--- config.mk ---
export PLATFORM = asap7
export DESIGN_NAME = instr_fetch_unit
export DESIGN_NICKNAME = d
export VERILOG_FILES = /design/src/rtl/instr_fetch_unit.sv
export SDC_FILE = /design/constraint.sdc
export NUM_CORES = 1
export LEC_CHECK = 0
export ABC_AREA = 1
export CORE_ASPECT_RATIO = 0.8
export CORE_MARGIN = 2
export CORE_UTILIZATION = 35
export CORNER = TC
export DETAILED_ROUTE_END_ITERATION = 16
export DONT_BUFFER_PORTS = 1
export HOLD_SLACK_MARGIN = 10.0
export MAX_ROUTING_LAYER = M5
export PLACE_DENSITY = 0.49
export SYNTH_ARGS = -nofsm -noshare
export SYNTH_HDL_FRONTEND = slang
export SYNTH_SLANG_ARGS = --single-unit
--- constraint.sdc ---
# times in ps, capacitances in fF
create_clock -name clk -period 230 [get_ports clk]
set_input_delay 23 -clock clk [delete_from_list [all_inputs] [get_ports clk]]
set_output_delay 23 -clock clk [all_outputs]
set_load 2 [all_outputs]
--- src/rtl/instr_fetch_unit.sv ---
// -----------------------------------------------------------------------------
// instr_fetch_unit
//
// Instruction fetch stage. Owns the program counter, issues word reads to the
// instruction memory over a request/response handshake, and holds one fetched
// instruction in an output register that the decode stage drains with a
// valid/ready handshake. Branch/jump redirects resolved downstream reload the
// PC and squash whatever fetch is in flight.
//
// Ports
//   clk            clock, all state changes on the rising edge
//   reset          synchronous, active-high reset
//   imem_req       read request valid this cycle (combinational)
//   imem_addr      word address of the request, always equal to the PC
//   imem_ready     memory accepts the request this cycle
//   imem_rvalid    response data valid
//   imem_rdata     response instruction word
//   redirect_valid taken branch/jump, refetch from redirect_pc
//   redirect_pc    redirect target word address
//   if_valid       if_instr / if_pc hold a valid instruction
//   if_instr       fetched instruction
//   if_pc          word address of if_instr
//   if_pc_next     if_pc + 1 (wraps), feeds the branch adder
//   id_ready       decode consumes if_* when if_valid && id_ready
// -----------------------------------------------------------------------------
module instr_fetch_unit #(
    parameter int                ADDR_W   = 5,
    parameter int                DATA_W   = 32,
    parameter logic [ADDR_W-1:0] RESET_PC = '0
) (
    input  logic              clk,
    input  logic              reset,
    output logic              imem_req,
    output logic [ADDR_W-1:0] imem_addr,
    input  logic              imem_ready,
    input  logic              imem_rvalid,
    input  logic [DATA_W-1:0] imem_rdata,
    input  logic              redirect_valid,
    input  logic [ADDR_W-1:0] redirect_pc,
    output logic              if_valid,
    output logic [DATA_W-1:0] if_instr,
    output logic [ADDR_W-1:0] if_pc,
    output logic [ADDR_W-1:0] if_pc_next,
    input  logic              id_ready
);

    // ST_REQ : want to issue a request at pc_reg
    // ST_WAIT: exactly one request outstanding
    typedef enum logic {
        ST_REQ  = 1'b0,
        ST_WAIT = 1'b1
    } state_t;

    state_t            state_reg;
    logic [ADDR_W-1:0] pc_reg;
    logic [ADDR_W-1:0] fetch_pc_reg;   // address of the request in flight
    logic              squash_reg;     // in-flight response must be dropped
    logic              if_valid_reg;
    logic [DATA_W-1:0] if_instr_reg;
    logic [ADDR_W-1:0] if_pc_reg;

    logic slot_free;
    logic accept;
    logic resp;
    logic load;

    // A request only issues when the output slot is (or is about to become)
    // empty, so a live response always has somewhere to land and no
    // overflow/skid path is needed.
    assign slot_free = !if_valid_reg || id_ready;

    // Gated by reset so no request escapes while the PC is being reloaded.
    assign imem_req  = !reset && (state_reg == ST_REQ) && slot_free;
    assign imem_addr = pc_reg;

    assign accept = imem_req && imem_ready;
    // rvalid is only meaningful while a request is outstanding.
    assign resp   = (state_reg == ST_WAIT) && imem_rvalid;
    // A response is loaded only if it belongs to the current instruction
    // stream: not squashed by an earlier redirect and not killed by a
    // redirect arriving in the same cycle.
    assign load   = resp && !squash_reg && !redirect_valid;

    always_ff @(posedge clk) begin
        if (reset) begin
            state_reg    <= ST_REQ;
            pc_reg       <= RESET_PC;
            fetch_pc_reg <= '0;
            squash_reg   <= 1'b0;
            if_valid_reg <= 1'b0;
            if_instr_reg <= '0;
            if_pc_reg    <= '0;
        end else if (redirect_valid) begin
            // Redirect wins over everything: reload the PC and throw away the
            // instruction currently offered, even if decode takes it now.
            pc_reg       <= redirect_pc;
            if_valid_reg <= 1'b0;
            case (state_reg)
                ST_REQ: begin
                    if (accept) begin
                        // The request just accepted fetches the old path; its
                        // response must be dropped when it comes back.
                        state_reg    <= ST_WAIT;
                        fetch_pc_reg <= pc_reg;
                        squash_reg   <= 1'b1;
                    end
                end
                ST_WAIT: begin
                    if (imem_rvalid) begin
                        // Stale response is arriving right now; just drop it.
                        state_reg  <= ST_REQ;
                        squash_reg <= 1'b0;
                    end else begin
                        squash_reg <= 1'b1;
                    end
                end
                default: state_reg <= ST_REQ;
            endcase
        end else begin
            case (state_reg)
                ST_REQ: begin
                    if (accept) begin
                        state_reg    <= ST_WAIT;
                        fetch_pc_reg <= pc_reg;
                        pc_reg       <= pc_reg + ADDR_W'(1);
                    end
                end
                ST_WAIT: begin
                    if (imem_rvalid) begin
                        state_reg  <= ST_REQ;
                        squash_reg <= 1'b0;
                    end
                end
                default: state_reg <= ST_REQ;
            endcase

            if (load) begin
                if_valid_reg <= 1'b1;
                if_instr_reg <= imem_rdata;
                if_pc_reg    <= fetch_pc_reg;
            end else if (if_valid_reg && id_ready) begin
                if_valid_reg <= 1'b0;
            end
        end
    end

    assign if_valid   = if_valid_reg;
    assign if_instr   = if_instr_reg;
    assign if_pc      = if_pc_reg;
    assign if_pc_next = if_pc_reg + ADDR_W'(1);

endmodule
**After elaboration in Yosys (flattened, before gate mapping)**

Cells that the tools add are included.

- Add/sub/neg operators: 2
- Equal/unequal tests: 2
- Muxes and demuxes: 13
- Bitwise gates (word level): 2
- Reduce and logical (&&, ||, !) cells: 21

Operators by type and width:

| kind | number |
|---|---|
| $mux W5 | 3 |
| $add A5 B1 Y5 const B | 2 |
| $mux W1 | 8 |
| $reduce_bool A2 Y1 | 4 |
| $logic_and A1 B1 Y1 | 7 |
| $reduce_and A2 Y1 | 3 |
| $logic_not A1 Y1 | 4 |
| $pmux W1 S2 | 2 |
| $ne A3 B3 Y1 const B | 1 |
| $reduce_and A3 Y1 | 1 |
| $ne A2 B2 Y1 const B | 1 |
| $not A1 Y1 | 2 |
| $reduce_or A2 Y1 | 1 |
| $logic_or A1 B1 Y1 | 1 |

- Register bits after elaboration: 50
- Bits of input ports: 43
- Output and inout port bits: 49

**Longest topological paths before layout**

Gate-level depths: netlist of run 1.

- Depth in word-level cells: 7
- Mapped depth: 7
- Mapped depth without buffers: 6

**Worst setup path after synthesis of run 1**

Ideal clock, no wire load.

- Path kind: reg-to-reg
- Start point: register state_reg
- End point: register if_pc_reg[0], in the netlist if_pc[0]
- Arrival time: 200.4 ps
- Required time: 212.5 ps
- Slack: 12.1 ps
- Stages on the path, launching flop included: 7
- Clock period less this slack: 217.9 ps
- Cell sequence: DFFHQNx1 > INVx2 > AND3x4 > NAND2x2 > BUFx6f > AOI21x1 > OA21x2

- Cells in the longest elaborated chain, start to end: 4

RTL lines:

| what | RTL line | source |
|---|---|---|
| from (decl) | 54 | `state_t state_reg;` |
| from (signal assigned) | 86 | `state_reg <= ST_REQ;` |
| from (signal assigned) | 103 | `state_reg <= ST_WAIT;` |
| from (signal assigned) | 111 | `state_reg <= ST_REQ;` |
| $logic_and A1 B1 Y1 | 78 | `assign resp = (state_reg == ST_WAIT) && imem_rvalid;` |
| $logic_and A1 B1 Y1 (2 in a row) | 82 | `assign load = resp && !squash_reg && !redirect_valid;` |
| $reduce_and A2 Y1 (no source line) | -- |  |
| to (signal assigned) | 140 | `if_pc_reg <= fetch_pc_reg;` |
| to (decl) | 60 | `logic [ADDR_W-1:0] if_pc_reg;` |

No other way between the ends.
A chain may end at the register's enable or synchronous reset.

**Worst setup path in the final report of run 1**

- Start point: register if_pc_reg[0], in the netlist if_pc[0]
- End point: output port if_pc_next[4]

- Cells in the longest elaborated chain, start to end: 1

RTL lines:

| what | RTL line | source |
|---|---|---|
| $add A5 B1 Y5 | 150 | `assign if_pc_next = if_pc_reg + ADDR_W'(1);` |
| to (decl) | 43 | `output logic [ADDR_W-1:0] if_pc_next,` |

No other way between the ends.

==> run_summary.xml, run 1 <==
<?xml version="1.0" encoding="UTF-8"?>
<metrics>
  <group name="min_path">
    <metric name="worst_hold_path.endpoint" unit="">fetch_pc_reg[0]$_SDFFE_PP0P_</metric>
    <metric name="worst_hold_path.num_cells" unit="">6</metric>
    <metric name="worstHoldPathType" unit="">in -&gt; reg</metric>
    <metric name="worst_hold_path_startpoint" unit="">id_ready</metric>
  </group>
  <group name="final_layout">
    <metric name="largest_register_ff_count" unit="">32</metric>
    <metric name="num-fill-cells" unit="">468</metric>
    <metric name="final_net_count" unit="">416</metric>
    <metric name="most_used_cells_in_the_layout_excluding_fill_and_tap_cells" unit="">BUFx2 (117), DFFHQNx1 (50), AOI21x1 (49), INVx1 (44), OAI21x1 (34)</metric>
    <metric name="flow.area_growth_from_synthesis" unit="%">31.8</metric>
    <metric name="final_standard_cell_count_with_taps_included_and_fillers_excluded" unit="">436</metric>
    <metric name="layout_commonest_cell" unit="">BUFx2</metric>
    <metric name="multi_input_area" unit="sq um">15.7</metric>
    <metric name="seq_area" unit="sq um">14.6</metric>
    <metric name="post_route_cells_drive_above_1_share" unit="%">44.1</metric>
    <metric name="insertedDiodeCount" unit="">0</metric>
  </group>
  <group name="floorplan">
    <metric name="core-area" unit="sq um">94.7</metric>
    <metric name="floorplan.die.height" unit="um">12.8</metric>
    <metric name="die-area" unit="sq um">193</metric>
    <metric name="boundaryPins" unit="">92</metric>
    <metric name="floorplan.die.width" unit="um">15.1</metric>
    <metric name="row_count" unit="">32</metric>
    <metric name="initial_core_util" unit="%">36.1</metric>
  </group>
  <group name="clock_tree">
    <metric name="tritoncts_clock_tree" unit="">built</metric>
    <metric name="cts.htree.levels" unit="">2</metric>
    <metric name="cts_sinks" unit="">50</metric>
    <metric name="worstSkewPairLatency" unit="ps">58</metric>
    <metric name="cts_buffers" unit="">5</metric>
    <metric name="cts.reportedPaths.clkPinSlew" unit="ps">26</metric>
    <metric name="cts_buffer_depth" unit="">2</metric>
    <metric name="root_buffer" unit="">BUFx4</metric>
  </group>
  <group name="synth">
    <metric name="synthesized_cell_area" unit="sq um">34.2</metric>
    <metric name="synth_top_cell_area_share" unit="%">42.6</metric>
    <metric name="syn-instance-count" unit="">247</metric>
    <metric name="synth_area_leaders" unit="">DFFHQNx1 (43%), AOI21x1 (17%), OAI21x1 (12%)</metric>
    <metric name="syn_area_per_cell" unit="sq um">0.138</metric>
    <metric name="synth-seq-area-share" unit="%">42.6</metric>
    <metric name="mappedNetlistNets" unit="">290</metric>
    <metric name="yosys.area.top_type" unit="">DFFHQNx1</metric>
    <metric name="number_of_distinct_library_cells_after_synthesis" unit="">24</metric>
    <metric name="yosysWarnings" unit="">1</metric>
    <metric name="synth-seq-cells" unit="">50</metric>
  </group>
  <group name="critical_path">
    <metric name="r2r-end" unit="">if_instr[17]$_SDFFE_PP0P_</metric>
    <metric name="critPathArrivalTime" unit="ps">211</metric>
    <metric name="critical_path_rt" unit="ps">207</metric>
    <metric name="critical_path_class" unit="">reg -&gt; out</metric>
    <metric name="regToRegStartpoint" unit="">state_reg$_SDFF_PP0_</metric>
    <metric name="cp_max_fo" unit="">2</metric>
    <metric name="end_kind" unit="">primary output</metric>
    <metric name="ff2ff_path_depth" unit="">6</metric>
    <metric name="r2r_setup_slack" unit="ps">8</metric>
    <metric name="critPathLaunchType" unit="">flop</metric>
  </group>
  <group name="status">
    <metric name="violations" unit="">negative setup slack</metric>
    <metric name="status" unit="">finished with violations</metric>
  </group>
  <group name="sta">
    <metric name="final_report_max_slew_violation_count" unit="">0</metric>
    <metric name="worstMarginPinSlew" unit="ps">73.6</metric>
    <metric name="report.final.hold_viol_count" unit="">0</metric>
    <metric name="timing.clock.skew" unit="ps">3.48</metric>
    <metric name="slew_headroom" unit="%">77.0</metric>
    <metric name="clock.fmax" unit="GHz">4.27</metric>
    <metric name="final_setup_violating_endpoints" unit="">2</metric>
    <metric name="layout_setup_ws" unit="ps">-3.99</metric>
    <metric name="finalCritPeriodShare" unit="%">102</metric>
    <metric name="holdWs" unit="ps">12.7</metric>
    <metric name="fin_crit" unit="ps">234</metric>
    <metric name="grt_setup_unrepaired" unit="">true</metric>
  </group>
  <group name="pwr">
    <metric name="power.density" unit="nW/um^2">11100</metric>
    <metric name="power.ir.vdd_worst" unit="uV">4550</metric>
    <metric name="power" unit="W">0.000499</metric>
    <metric name="power_leakage" unit="nW">37.8</metric>
  </group>
  <group name="detailed_routing">
    <metric name="via_per_inst" unit="">5.78</metric>
    <metric name="detail_route.first_pass.iterations" unit="">4</metric>
    <metric name="drt.antenna.violating_nets" unit="">0</metric>
    <metric name="wirelength" unit="um">805</metric>
    <metric name="routed-via-count" unit="">2518</metric>
    <metric name="remaining_drc_errors" unit="">0</metric>
    <metric name="violation_count_after_the_first_detailed_routing_iteration" unit="">56</metric>
    <metric name="drt-wirelength-per-cell" unit="um">1.85</metric>
  </group>
  <group name="placed_design">
    <metric name="place_hpwl" unit="um">571</metric>
    <metric name="gp_routability_congestion" unit="">0.568</metric>
    <metric name="port_buffers" unit="">0</metric>
    <metric name="dp.cells" unit="">307</metric>
    <metric name="preCtsSetupSlack" unit="ps">14.6</metric>
  </group>
  <group name="grt">
    <metric name="via_count_of_the_first_global_routing_pass" unit="">2389</metric>
    <metric name="grt_overflow" unit="">0</metric>
    <metric name="global_route.usage.total" unit="%">6.47</metric>
    <metric name="wire_length_of_the_first_global_routing_pass" unit="mm">1.22</metric>
    <metric name="grt_max_degree" unit="">32</metric>
  </group>
  <group name="flow_run">
    <metric name="maxCapViolCount" unit="">0</metric>
  </group>
</metrics>
-- synthesized netlist by cell type --
library cell / instances
AND2x2: 4
AND3x1: 4
AND3x4: 1
AND4x1: 1
AO21x1: 7
AOI211x1: 4
AOI21x1: 49
BUFx2: 1
BUFx3: 4
BUFx6f: 8
DFFHQNx1: 50
INVx1: 45
INVx2: 3
INVx8: 1
NAND2x1: 7
NAND2x2: 3
NOR2x1: 6
NOR2x2: 2
NOR3x1: 1
OA211x2: 1
OA21x2: 3
OAI21x1: 34
XOR2x1: 1
XOR2x2: 7
-- per-layer routing --
layer  track usage (%)  wire, um
M2                10.9       334
M3                8.19       324
M4                3.21        84
M5                2.39        62
M6                   -         0
M7                   -         0
-- worst max-delay path: stages, from the launching register on --
cell and delay [ps]:
DFFHQNx1 60, NOR2x1 20, NAND2x1 21, NOR2x1 13, XOR2x2 39
-- where the power goes --
group | internal, W | switching [W] | leakage [nW]
clock network | 0.0000478 | 0.0000764 | 0.733
registers | 0.000269 | 0.00000787 | 11.1
logic | 0.0000474 | 0.0000506 | 26.0
-- per-stage QoR --
stage	cell area [sq um]	util, %	TNS (ps)
2_1_floorplan	34.2	-	0
3_3_place_gp	35.4	37.4	0
3_5_place_dp	35.4	37.4	0
4_1_cts	43.5	45.9	-9.46
5_1_grt	45.1	47.6	-30.2
6_report	45.1	47.6	-6.31
-- how the worst max path moves through the flow --
stage	to	slack, ps	depth (start not counted)	startpoint
detailed placement	if_pc[0]$_SDFFE_PP0P_	15	6	state_reg$_SDFF_PP0_
finish	if_pc_next[4]	-4	4	if_pc[0]$_SDFFE_PP0P_
floorplan	if_pc[0]$_SDFFE_PP0P_	12	6	state_reg$_SDFF_PP0_
global placement	if_pc[0]$_SDFFE_PP0P_	17	6	state_reg$_SDFF_PP0_
global route	if_pc_next[4]	-17	4	if_pc[0]$_SDFFE_PP0P_
CTS	if_pc_next[4]	-8	4	if_pc[1]$_SDFFE_PP0P_
-- logic make-up after synthesis --
kind of cell	share of synthesized area, %
compound gates	33.4
flops	42.6
simple gates	8.87
xor+xnor	3.79
buf+inv	11.3
-- final cells by class --
type | count | area share [%]
inverter | 49 | 5.11
tap | 64 | 4.14
clock buffer | 6 | 1.39
sequential | 50 | 32.3
timing repair buffer | 132 | 22.1
multi-input combinational | 135 | 34.9
-- what timing repair did --
action	in CTS	in global routing
setup endpoints to repair	2	3
resized for setup	1	1
hold buffers	101	17
pin swaps	1	3
hold endpoints to repair	50	11
setup buffers	1	4
Note: power is estimated with default switching activity, not from simulation.
==> inputs of run 2 (changes only) <==
CELL_PAD_IN_SITES_DETAIL_PLACEMENT = 0   (was not set)
CELL_PAD_IN_SITES_GLOBAL_PLACEMENT = 1   (was not set)
PLACE_DENSITY = 0.61   (was 0.49)
SETUP_SLACK_MARGIN = 5.0   (was not set)
==> run 2 against run 1 <==
The run still ends with negative setup slack unresolved. Count of clock-buffer cells in the layout increased by 1. Clock skew shrank 0.32 ps. Setup slack improved by 1.1 ps. Clock power grew 28%. Critical path depth unchanged. Via count up 0.68%. Power grew 7.3%. Design area grew 3.0%. Critical path type unchanged. Critical endpoint unchanged.
==> run_summary.xml, run 2 (synthesized netlist as in run 1, its figures left out) <==
<?xml version="1.0" encoding="UTF-8"?>
<metrics>
  <group name="status">
    <metric name="status" unit="">finished with violations</metric>
    <metric name="violations" unit="">negative setup slack</metric>
  </group>
  <group name="sta">
    <metric name="worstMarginPinSlew" unit="ps">81.7</metric>
    <metric name="report.final.hold_viol_count" unit="">0</metric>
    <metric name="timing.clock.skew" unit="ps">3.16</metric>
    <metric name="layout_setup_ws" unit="ps">-2.91</metric>
    <metric name="finalCritPeriodShare" unit="%">101</metric>
    <metric name="final_report_max_slew_violation_count" unit="">0</metric>
    <metric name="fin_crit" unit="ps">233</metric>
    <metric name="slew_headroom" unit="%">74.5</metric>
    <metric name="grt_setup_unrepaired" unit="">true</metric>
    <metric name="clock.fmax" unit="GHz">4.29</metric>
    <metric name="final_setup_violating_endpoints" unit="">2</metric>
  </group>
  <group name="detailed_routing">
    <metric name="wl_m2" unit="um">343</metric>
    <metric name="drt-wirelength-per-cell" unit="um">1.88</metric>
    <metric name="drt.antenna.violating_nets" unit="">0</metric>
    <metric name="m4_length" unit="um">77</metric>
    <metric name="remaining_drc_errors" unit="">0</metric>
    <metric name="wirelength" unit="um">838</metric>
    <metric name="via_per_inst" unit="">5.68</metric>
    <metric name="wl_m3" unit="um">358</metric>
    <metric name="routed-via-count" unit="">2535</metric>
    <metric name="detail_route.first_pass.iterations" unit="">2</metric>
    <metric name="violation_count_after_the_first_detailed_routing_iteration" unit="">50</metric>
  </group>
  <group name="final_layout">
    <metric name="insertedDiodeCount" unit="">0</metric>
    <metric name="post_route_cells_drive_above_1_share" unit="%">45.8</metric>
    <metric name="most_used_cells_in_the_layout_excluding_fill_and_tap_cells" unit="">BUFx2 (121), DFFHQNx1 (50), AOI21x1 (49), INVx1 (44), OAI21x1 (34)</metric>
    <metric name="largest_register_ff_count" unit="">32</metric>
    <metric name="post_route_design_area" unit="sq um">46.4</metric>
    <metric name="final_net_count" unit="">424</metric>
    <metric name="post-route-util" unit="%">49.0</metric>
    <metric name="layout_commonest_cell" unit="">BUFx2</metric>
    <metric name="flow.area_growth_from_synthesis" unit="%">35.8</metric>
  </group>
  <group name="min_path">
    <metric name="worst_hold_path.num_cells" unit="">4</metric>
    <metric name="worst_hold_path.endpoint" unit="">imem_addr[1]$_SDFFE_PP0P_</metric>
    <metric name="worst_hold_path_startpoint" unit="">imem_ready</metric>
    <metric name="worstHoldPathType" unit="">in -&gt; reg</metric>
  </group>
  <group name="critical_path">
    <metric name="regToRegStartpoint" unit="">state_reg$_SDFF_PP0_</metric>
    <metric name="critPathArrivalTime" unit="ps">210</metric>
    <metric name="critical_path_class" unit="">reg -&gt; out</metric>
    <metric name="r2r_setup_slack" unit="ps">12</metric>
    <metric name="cp_max_fo" unit="">2</metric>
    <metric name="ff2ff_path_depth" unit="">7</metric>
    <metric name="r2r-end" unit="">if_instr[13]$_SDFFE_PP0P_</metric>
    <metric name="end_kind" unit="">primary output</metric>
    <metric name="critical_path_rt" unit="ps">207</metric>
    <metric name="critPathLaunchType" unit="">flop</metric>
  </group>
  <group name="floorplan">
    <metric name="floorplan.die.height" unit="um">12.8</metric>
    <metric name="boundaryPins" unit="">92</metric>
    <metric name="floorplan.die.width" unit="um">15.1</metric>
    <metric name="die-area" unit="sq um">193</metric>
    <metric name="core-area" unit="sq um">94.7</metric>
    <metric name="row_count" unit="">32</metric>
    <metric name="initial_core_util" unit="%">36.1</metric>
  </group>
  <group name="pwr">
    <metric name="power.density" unit="nW/um^2">11500</metric>
    <metric name="power_leakage" unit="nW">41.0</metric>
    <metric name="power.ir.vdd_worst" unit="uV">5860</metric>
  </group>
  <group name="grt">
    <metric name="grt_max_degree" unit="">23</metric>
    <metric name="grt_overflow" unit="">0</metric>
    <metric name="wire_length_of_the_first_global_routing_pass" unit="mm">1.26</metric>
    <metric name="global_route.usage.total" unit="%">6.61</metric>
    <metric name="via_count_of_the_first_global_routing_pass" unit="">2471</metric>
  </group>
  <group name="clock_tree">
    <metric name="cts_buffers" unit="">5</metric>
    <metric name="tritoncts_clock_tree" unit="">built</metric>
    <metric name="worstSkewPairLatency" unit="ps">57</metric>
    <metric name="cts.htree.levels" unit="">2</metric>
    <metric name="root_buffer" unit="">BUFx4</metric>
    <metric name="cts_buffer_depth" unit="">2</metric>
    <metric name="cts.reportedPaths.clkPinSlew" unit="ps">27</metric>
    <metric name="cts_sinks" unit="">50</metric>
  </group>
  <group name="placed_design">
    <metric name="dpl_cell_area" unit="sq um">35.5</metric>
    <metric name="gp_routability_congestion" unit="">0.565</metric>
    <metric name="port_buffers" unit="">0</metric>
    <metric name="place_hpwl" unit="um">571</metric>
  </group>
  <group name="flow_run">
    <metric name="maxCapViolCount" unit="">0</metric>
  </group>
</metrics>
[run 2: worst max path at each step]
stage / from / to
6_report: if_pc[0]$_SDFFE_PP0P_ / if_pc_next[4]
2_1_floorplan: state_reg$_SDFF_PP0_ / if_pc[0]$_SDFFE_PP0P_
3_5_place_dp: state_reg$_SDFF_PP0_ / if_instr[25]$_SDFFE_PP0P_
3_3_place_gp: state_reg$_SDFF_PP0_ / if_instr[21]$_SDFFE_PP0P_
4_1_cts: if_pc[1]$_SDFFE_PP0P_ / if_pc_next[4]
5_1_grt: if_pc[1]$_SDFFE_PP0P_ / if_pc_next[4]
[run 2: worst max-delay path, stage by stage, from the launching register on]
cell	delay, ps
DFFHQNx1	60
NOR2x1	22
NAND2x2	18
NOR2x1	13
XOR2x2	40
[run 2: final cells by class]
| class | count | area [sq um] |
|---|---|---|
| fill | 470 | 48.3 |
| sequential | 50 | 14.6 |
| clock inverter | 1 | 0.0729 |
| inverter | 49 | 2.30 |
| tap | 64 | 1.87 |
| multi-input combinational | 135 | 15.8 |
| clock buffer | 7 | 0.919 |
| timing repair buffer | 140 | 10.9 |
[run 2: power by group]
group	leakage (nW)	switching, W	internal, W
Sequential	11.1	0.00000771	0.000269
Combinational	28.7	0.0000511	0.0000484
Clock	1.29	0.0000816	0.0000777
[run 2: what timing repair did]
| action | 4_1_cts | 5_1_grt |
|---|---|---|
| gates cloned | 0 | 1 |
| hold buffers | 102 | 20 |
| pin swaps | 2 | 5 |
| gates resized for setup | 2 | 7 |
| setup endpoints to repair | 2 | 19 |
| setup buffers | 2 | 5 |
| endpoints found under the hold margin | 50 | 14 |
[run 2: through the flow]
stage	setup TNS, ps	power, W	worst slack (ps)	hold slack [ps]	cells
after floorplan	0	0.000344	12.1	28.9	247
after global placement	0	0.000345	14.3	21.2	308
after detailed placement	0	0.000345	11.1	21.3	308
after CTS	-5.68	0.000533	-5.68	-16.3	420
after global routing	-22.4	0.000552	-13.1	11.6	446
final	-3.96	0.000535	-2.91	10.3	446
[run 2: layer usage]
metal | up-vias | track usage [%] | share of wire [%]
M1 | 1055 | - | -
M2 | 1316 | 11.2 | 41
M3 | 119 | 8.69 | 43
M4 | 45 | 2.82 | 9.2
M5 | 0 | 2.39 | 6.9
M6 | 0 | - | 0
M7 | - | - | 0
==> inputs of run 3 (changes only) <==
ABC_AREA = not set   (was 1)
GPL_ROUTABILITY_DRIVEN = 0   (was not set)
==> run 3 against run 2 <==
The run still ends with negative setup slack unresolved. Critical path depth down 1. Sequential cell count unchanged. Worst hold slack better by 0.78 ps. Core utilization up 0.96 points. Sequential power about the same. Fmax up 0.41%. Combinational power down 14%. Area after synthesis down 5.7%. Design area down 4.1%. Die area down 4.1%. First-iteration DRC count down 10%. Critical endpoint unchanged. Largest cell class is now sequential cells. Largest power group unchanged.
==> run_summary.xml, run 3 <==
<?xml version="1.0" encoding="UTF-8"?>
<metrics>
  <group name="status">
    <metric name="status" unit="">finished with violations</metric>
    <metric name="violations" unit="">negative setup slack</metric>
  </group>
  <group name="detailed_routing">
    <metric name="detail_route.first_pass.iterations" unit="">4</metric>
    <metric name="drt-wirelength-per-cell" unit="um">1.84</metric>
    <metric name="drt.antenna.violating_nets" unit="">0</metric>
    <metric name="wirelength" unit="um">819</metric>
    <metric name="via_per_inst" unit="">5.95</metric>
    <metric name="violation_count_after_the_first_detailed_routing_iteration" unit="">45</metric>
    <metric name="routed-via-count" unit="">2642</metric>
    <metric name="remaining_drc_errors" unit="">0</metric>
  </group>
  <group name="critical_path">
    <metric name="cp_cell_sequence" unit="">OR3x1, NOR2x1, XNOR2x2</metric>
    <metric name="cell_with_the_largest_stage_delay_on_the_worst_path" unit="">DFFHQNx1</metric>
    <metric name="critical_path_rt" unit="ps">207</metric>
    <metric name="timing.critical_path.from" unit="">if_pc[1]$_SDFFE_PP0P_</metric>
    <metric name="end_kind" unit="">primary output</metric>
    <metric name="critPathLaunchType" unit="">flop</metric>
    <metric name="regToRegStartpoint" unit="">state_reg$_SDFF_PP0_</metric>
    <metric name="critPathArrivalTime" unit="ps">209</metric>
    <metric name="critical_path_class" unit="">reg -&gt; out</metric>
    <metric name="cp_max_fo" unit="">2</metric>
    <metric name="slowest_delay" unit="ps">59</metric>
    <metric name="r2r_setup_slack" unit="ps">10</metric>
  </group>
  <group name="grt">
    <metric name="wire_length_of_the_first_global_routing_pass" unit="mm">1.18</metric>
    <metric name="via_count_of_the_first_global_routing_pass" unit="">2443</metric>
    <metric name="grt_max_degree" unit="">45</metric>
    <metric name="grt_overflow" unit="">0</metric>
    <metric name="global_route.usage.total" unit="%">6.41</metric>
  </group>
  <group name="clock_tree">
    <metric name="cts.reportedPaths.clkPinSlew" unit="ps">31</metric>
    <metric name="cts_sinks" unit="">50</metric>
    <metric name="cts.htree.levels" unit="">2</metric>
    <metric name="cts_buffer_depth" unit="">2</metric>
    <metric name="tritoncts_clock_tree" unit="">built</metric>
    <metric name="cts_buffers" unit="">5</metric>
    <metric name="root_buffer" unit="">BUFx4</metric>
    <metric name="worstSkewPairLatency" unit="ps">59</metric>
  </group>
  <group name="final_layout">
    <metric name="insertedDiodeCount" unit="">0</metric>
    <metric name="num-fill-cells" unit="">459</metric>
    <metric name="layout_commonest_cell" unit="">BUFx2</metric>
    <metric name="post-route-util" unit="%">50.0</metric>
    <metric name="most_used_cells_in_the_layout_excluding_fill_and_tap_cells" unit="">BUFx2 (120), INVx1 (51), DFFHQNx1 (50), NAND2x1 (42), OA211x2 (42)</metric>
    <metric name="final_standard_cell_count_with_taps_included_and_fillers_excluded" unit="">444</metric>
    <metric name="multi_input_area" unit="sq um">13.3</metric>
    <metric name="largest_register_ff_count" unit="">32</metric>
    <metric name="seq_area" unit="sq um">14.6</metric>
    <metric name="flow.area_growth_from_synthesis" unit="%">38.0</metric>
    <metric name="post_route_cells_drive_above_1_share" unit="%">54.7</metric>
    <metric name="final_net_count" unit="">424</metric>
  </group>
  <group name="pwr">
    <metric name="part_of_the_total_power_dissipated_in_sequential_elements" unit="%">47.6</metric>
    <metric name="power.ir.vdd_worst" unit="uV">5310</metric>
    <metric name="power_leakage" unit="nW">42.8</metric>
    <metric name="power_switching_share" unit="%">23.0</metric>
    <metric name="pwr-share-comb" unit="%">14.9</metric>
    <metric name="p_switching" unit="W">0.000133</metric>
    <metric name="power.density" unit="nW/um^2">13000</metric>
    <metric name="power.share.clock" unit="%">37.5</metric>
    <metric name="cellInternalPower" unit="W">0.000445</metric>
    <metric name="power" unit="W">0.000578</metric>
  </group>
  <group name="sta">
    <metric name="clock.fmax" unit="GHz">4.31</metric>
    <metric name="final_setup_violating_endpoints" unit="">2</metric>
    <metric name="slew_headroom" unit="%">80.5</metric>
    <metric name="report.final.hold_viol_count" unit="">0</metric>
    <metric name="timing.clock.skew" unit="ps">3.28</metric>
    <metric name="fin_crit" unit="ps">232</metric>
    <metric name="finalCritPeriodShare" unit="%">101</metric>
    <metric name="layout_setup_ws" unit="ps">-1.97</metric>
    <metric name="final_report_max_slew_violation_count" unit="">0</metric>
    <metric name="worstMarginPinSlew" unit="ps">62.5</metric>
    <metric name="grt_setup_unrepaired" unit="">true</metric>
  </group>
  <group name="placed_design">
    <metric name="place_hpwl" unit="um">552</metric>
    <metric name="dp.cells" unit="">309</metric>
    <metric name="port_buffers" unit="">0</metric>
  </group>
  <group name="synth">
    <metric name="async_flop_share" unit="%">0</metric>
    <metric name="syn-instance-count" unit="">250</metric>
    <metric name="synth_top_cell_area_share" unit="%">45.2</metric>
    <metric name="yosysMostFrequentCell" unit="">INVx1</metric>
    <metric name="synthesized_cell_area" unit="sq um">32.3</metric>
    <metric name="synth-seq-cells" unit="">50</metric>
    <metric name="synth-main-ff-cell" unit="">DFFHQNx1</metric>
    <metric name="synth_area_leaders" unit="">DFFHQNx1 (45%), OA211x2 (15%), NAND2x1 (12%)</metric>
    <metric name="mappedNetlistNets" unit="">293</metric>
    <metric name="synth-seq-area-share" unit="%">45.2</metric>
    <metric name="yosys.area.top_type" unit="">DFFHQNx1</metric>
    <metric name="syn_area_per_cell" unit="sq um">0.129</metric>
    <metric name="yosysWarnings" unit="">1</metric>
    <metric name="number_of_distinct_library_cells_after_synthesis" unit="">26</metric>
    <metric name="synthTopCellsByCount" unit="">INVx1 (54), DFFHQNx1 (50), NAND2x1 (43)</metric>
  </group>
  <group name="min_path">
    <metric name="worst_hold_path_startpoint" unit="">reset</metric>
    <metric name="worstHoldPathType" unit="">in -&gt; reg</metric>
  </group>
  <group name="flow_run">
    <metric name="maxCapViolCount" unit="">0</metric>
  </group>
  <group name="floorplan">
    <metric name="boundaryPins" unit="">92</metric>
    <metric name="core-area" unit="sq um">89.0</metric>
    <metric name="initial_core_util" unit="%">36.2</metric>
    <metric name="die-area" unit="sq um">185</metric>
    <metric name="row_count" unit="">31</metric>
    <metric name="floorplan.die.height" unit="um">12.6</metric>
    <metric name="floorplan.die.width" unit="um">14.7</metric>
  </group>
</metrics>
-- run 3: cell types whose count changed in the layout (fill, tap and decap cells not counted), moves of 6 or more --
cell | previous run | this run
AOI21x1 | 49 | 1
INVx1 | 44 | 51
OAI21x1 | 34 | 0
NAND2x1 | 6 | 42
XOR2x2 | 7 | 1
OA211x2 | 1 | 42
-- run 3: what timing repair did --
action | CTS | global route
setup buffers | 2 | 1
hold endpoints to repair | 40 | 14
gates cloned | 0 | 1
hold buffers | 101 | 22
pin swaps | 3 | 7
setup endpoints to repair | 3 | 30
gates resized for setup | 4 | 15
-- run 3: power by group through the flow --
stage | clock [W] | combinational [W] | sequential [W]
floorplan | 0 | 0.0000444 | 0.000287
global placement | 0 | 0.0000492 | 0.000286
detailed placement | 0 | 0.0000492 | 0.000286
CTS | 0.000221 | 0.0000784 | 0.000275
global route | 0.000228 | 0.0000906 | 0.000276
finish | 0.000217 | 0.0000859 | 0.000275
-- run 3: worst paths after layout --
check	to	cells after the start
min	state_reg$_SDFF_PP0_	3
min reg2reg	squash_reg$_SDFFE_PP0P_	2
max reg2reg	if_instr[17]$_SDFFE_PP0P_	4
max	if_pc_next[4]	3
-- run 3: metal layers --
metal / GRT usage [%] / wire length [um]
M2: 11.1 / 348
M3: 7.88 / 314
M4: 3.19 / 98
M5: 2.40 / 57
M6: - / 0
M7: - / 0
-- run 3: cell type report --
cell class                      instances  area share (%)
Sequential cell                        50            32.8
Multi-Input combinational cell        128            29.9
Timing Repair Buffer                  141            24.4
Inverter                               55            5.57
Tap cell                               62            4.06
Clock buffer                            7            3.11
Clock inverter                          1           0.164
-- run 3: logic make-up after synthesis --
logic type | share of synthesized area [%]
AO/OA/AOI/OAI | 19.5
XOR/XNOR | 2.49
buffers and inverters | 13.8
flip-flops | 45.2
AND/OR/NAND/NOR | 19.1
-- run 3: critical path: cells and delay by family (launching register included) --
family / cells / cell delay [ps]
xor+xnor: 1 / 40
flops: 1 / 59
simple gates: 2 / 51
-- run 3: stage by stage --
stage	setup WS (ps)	hold slack (ps)	instance area (sq um)	TNS (ps)
2_1_floorplan	12.4	21.1	32.3	0
3_3_place_gp	10.4	22.6	33.3	0
3_5_place_dp	10.6	22.8	33.3	0
4_1_cts	-4.77	-20.2	42.4	-10.6
5_1_grt	-11.1	10.4	44.5	-27.7
6_report	-1.97	11.0	44.5	-3.83
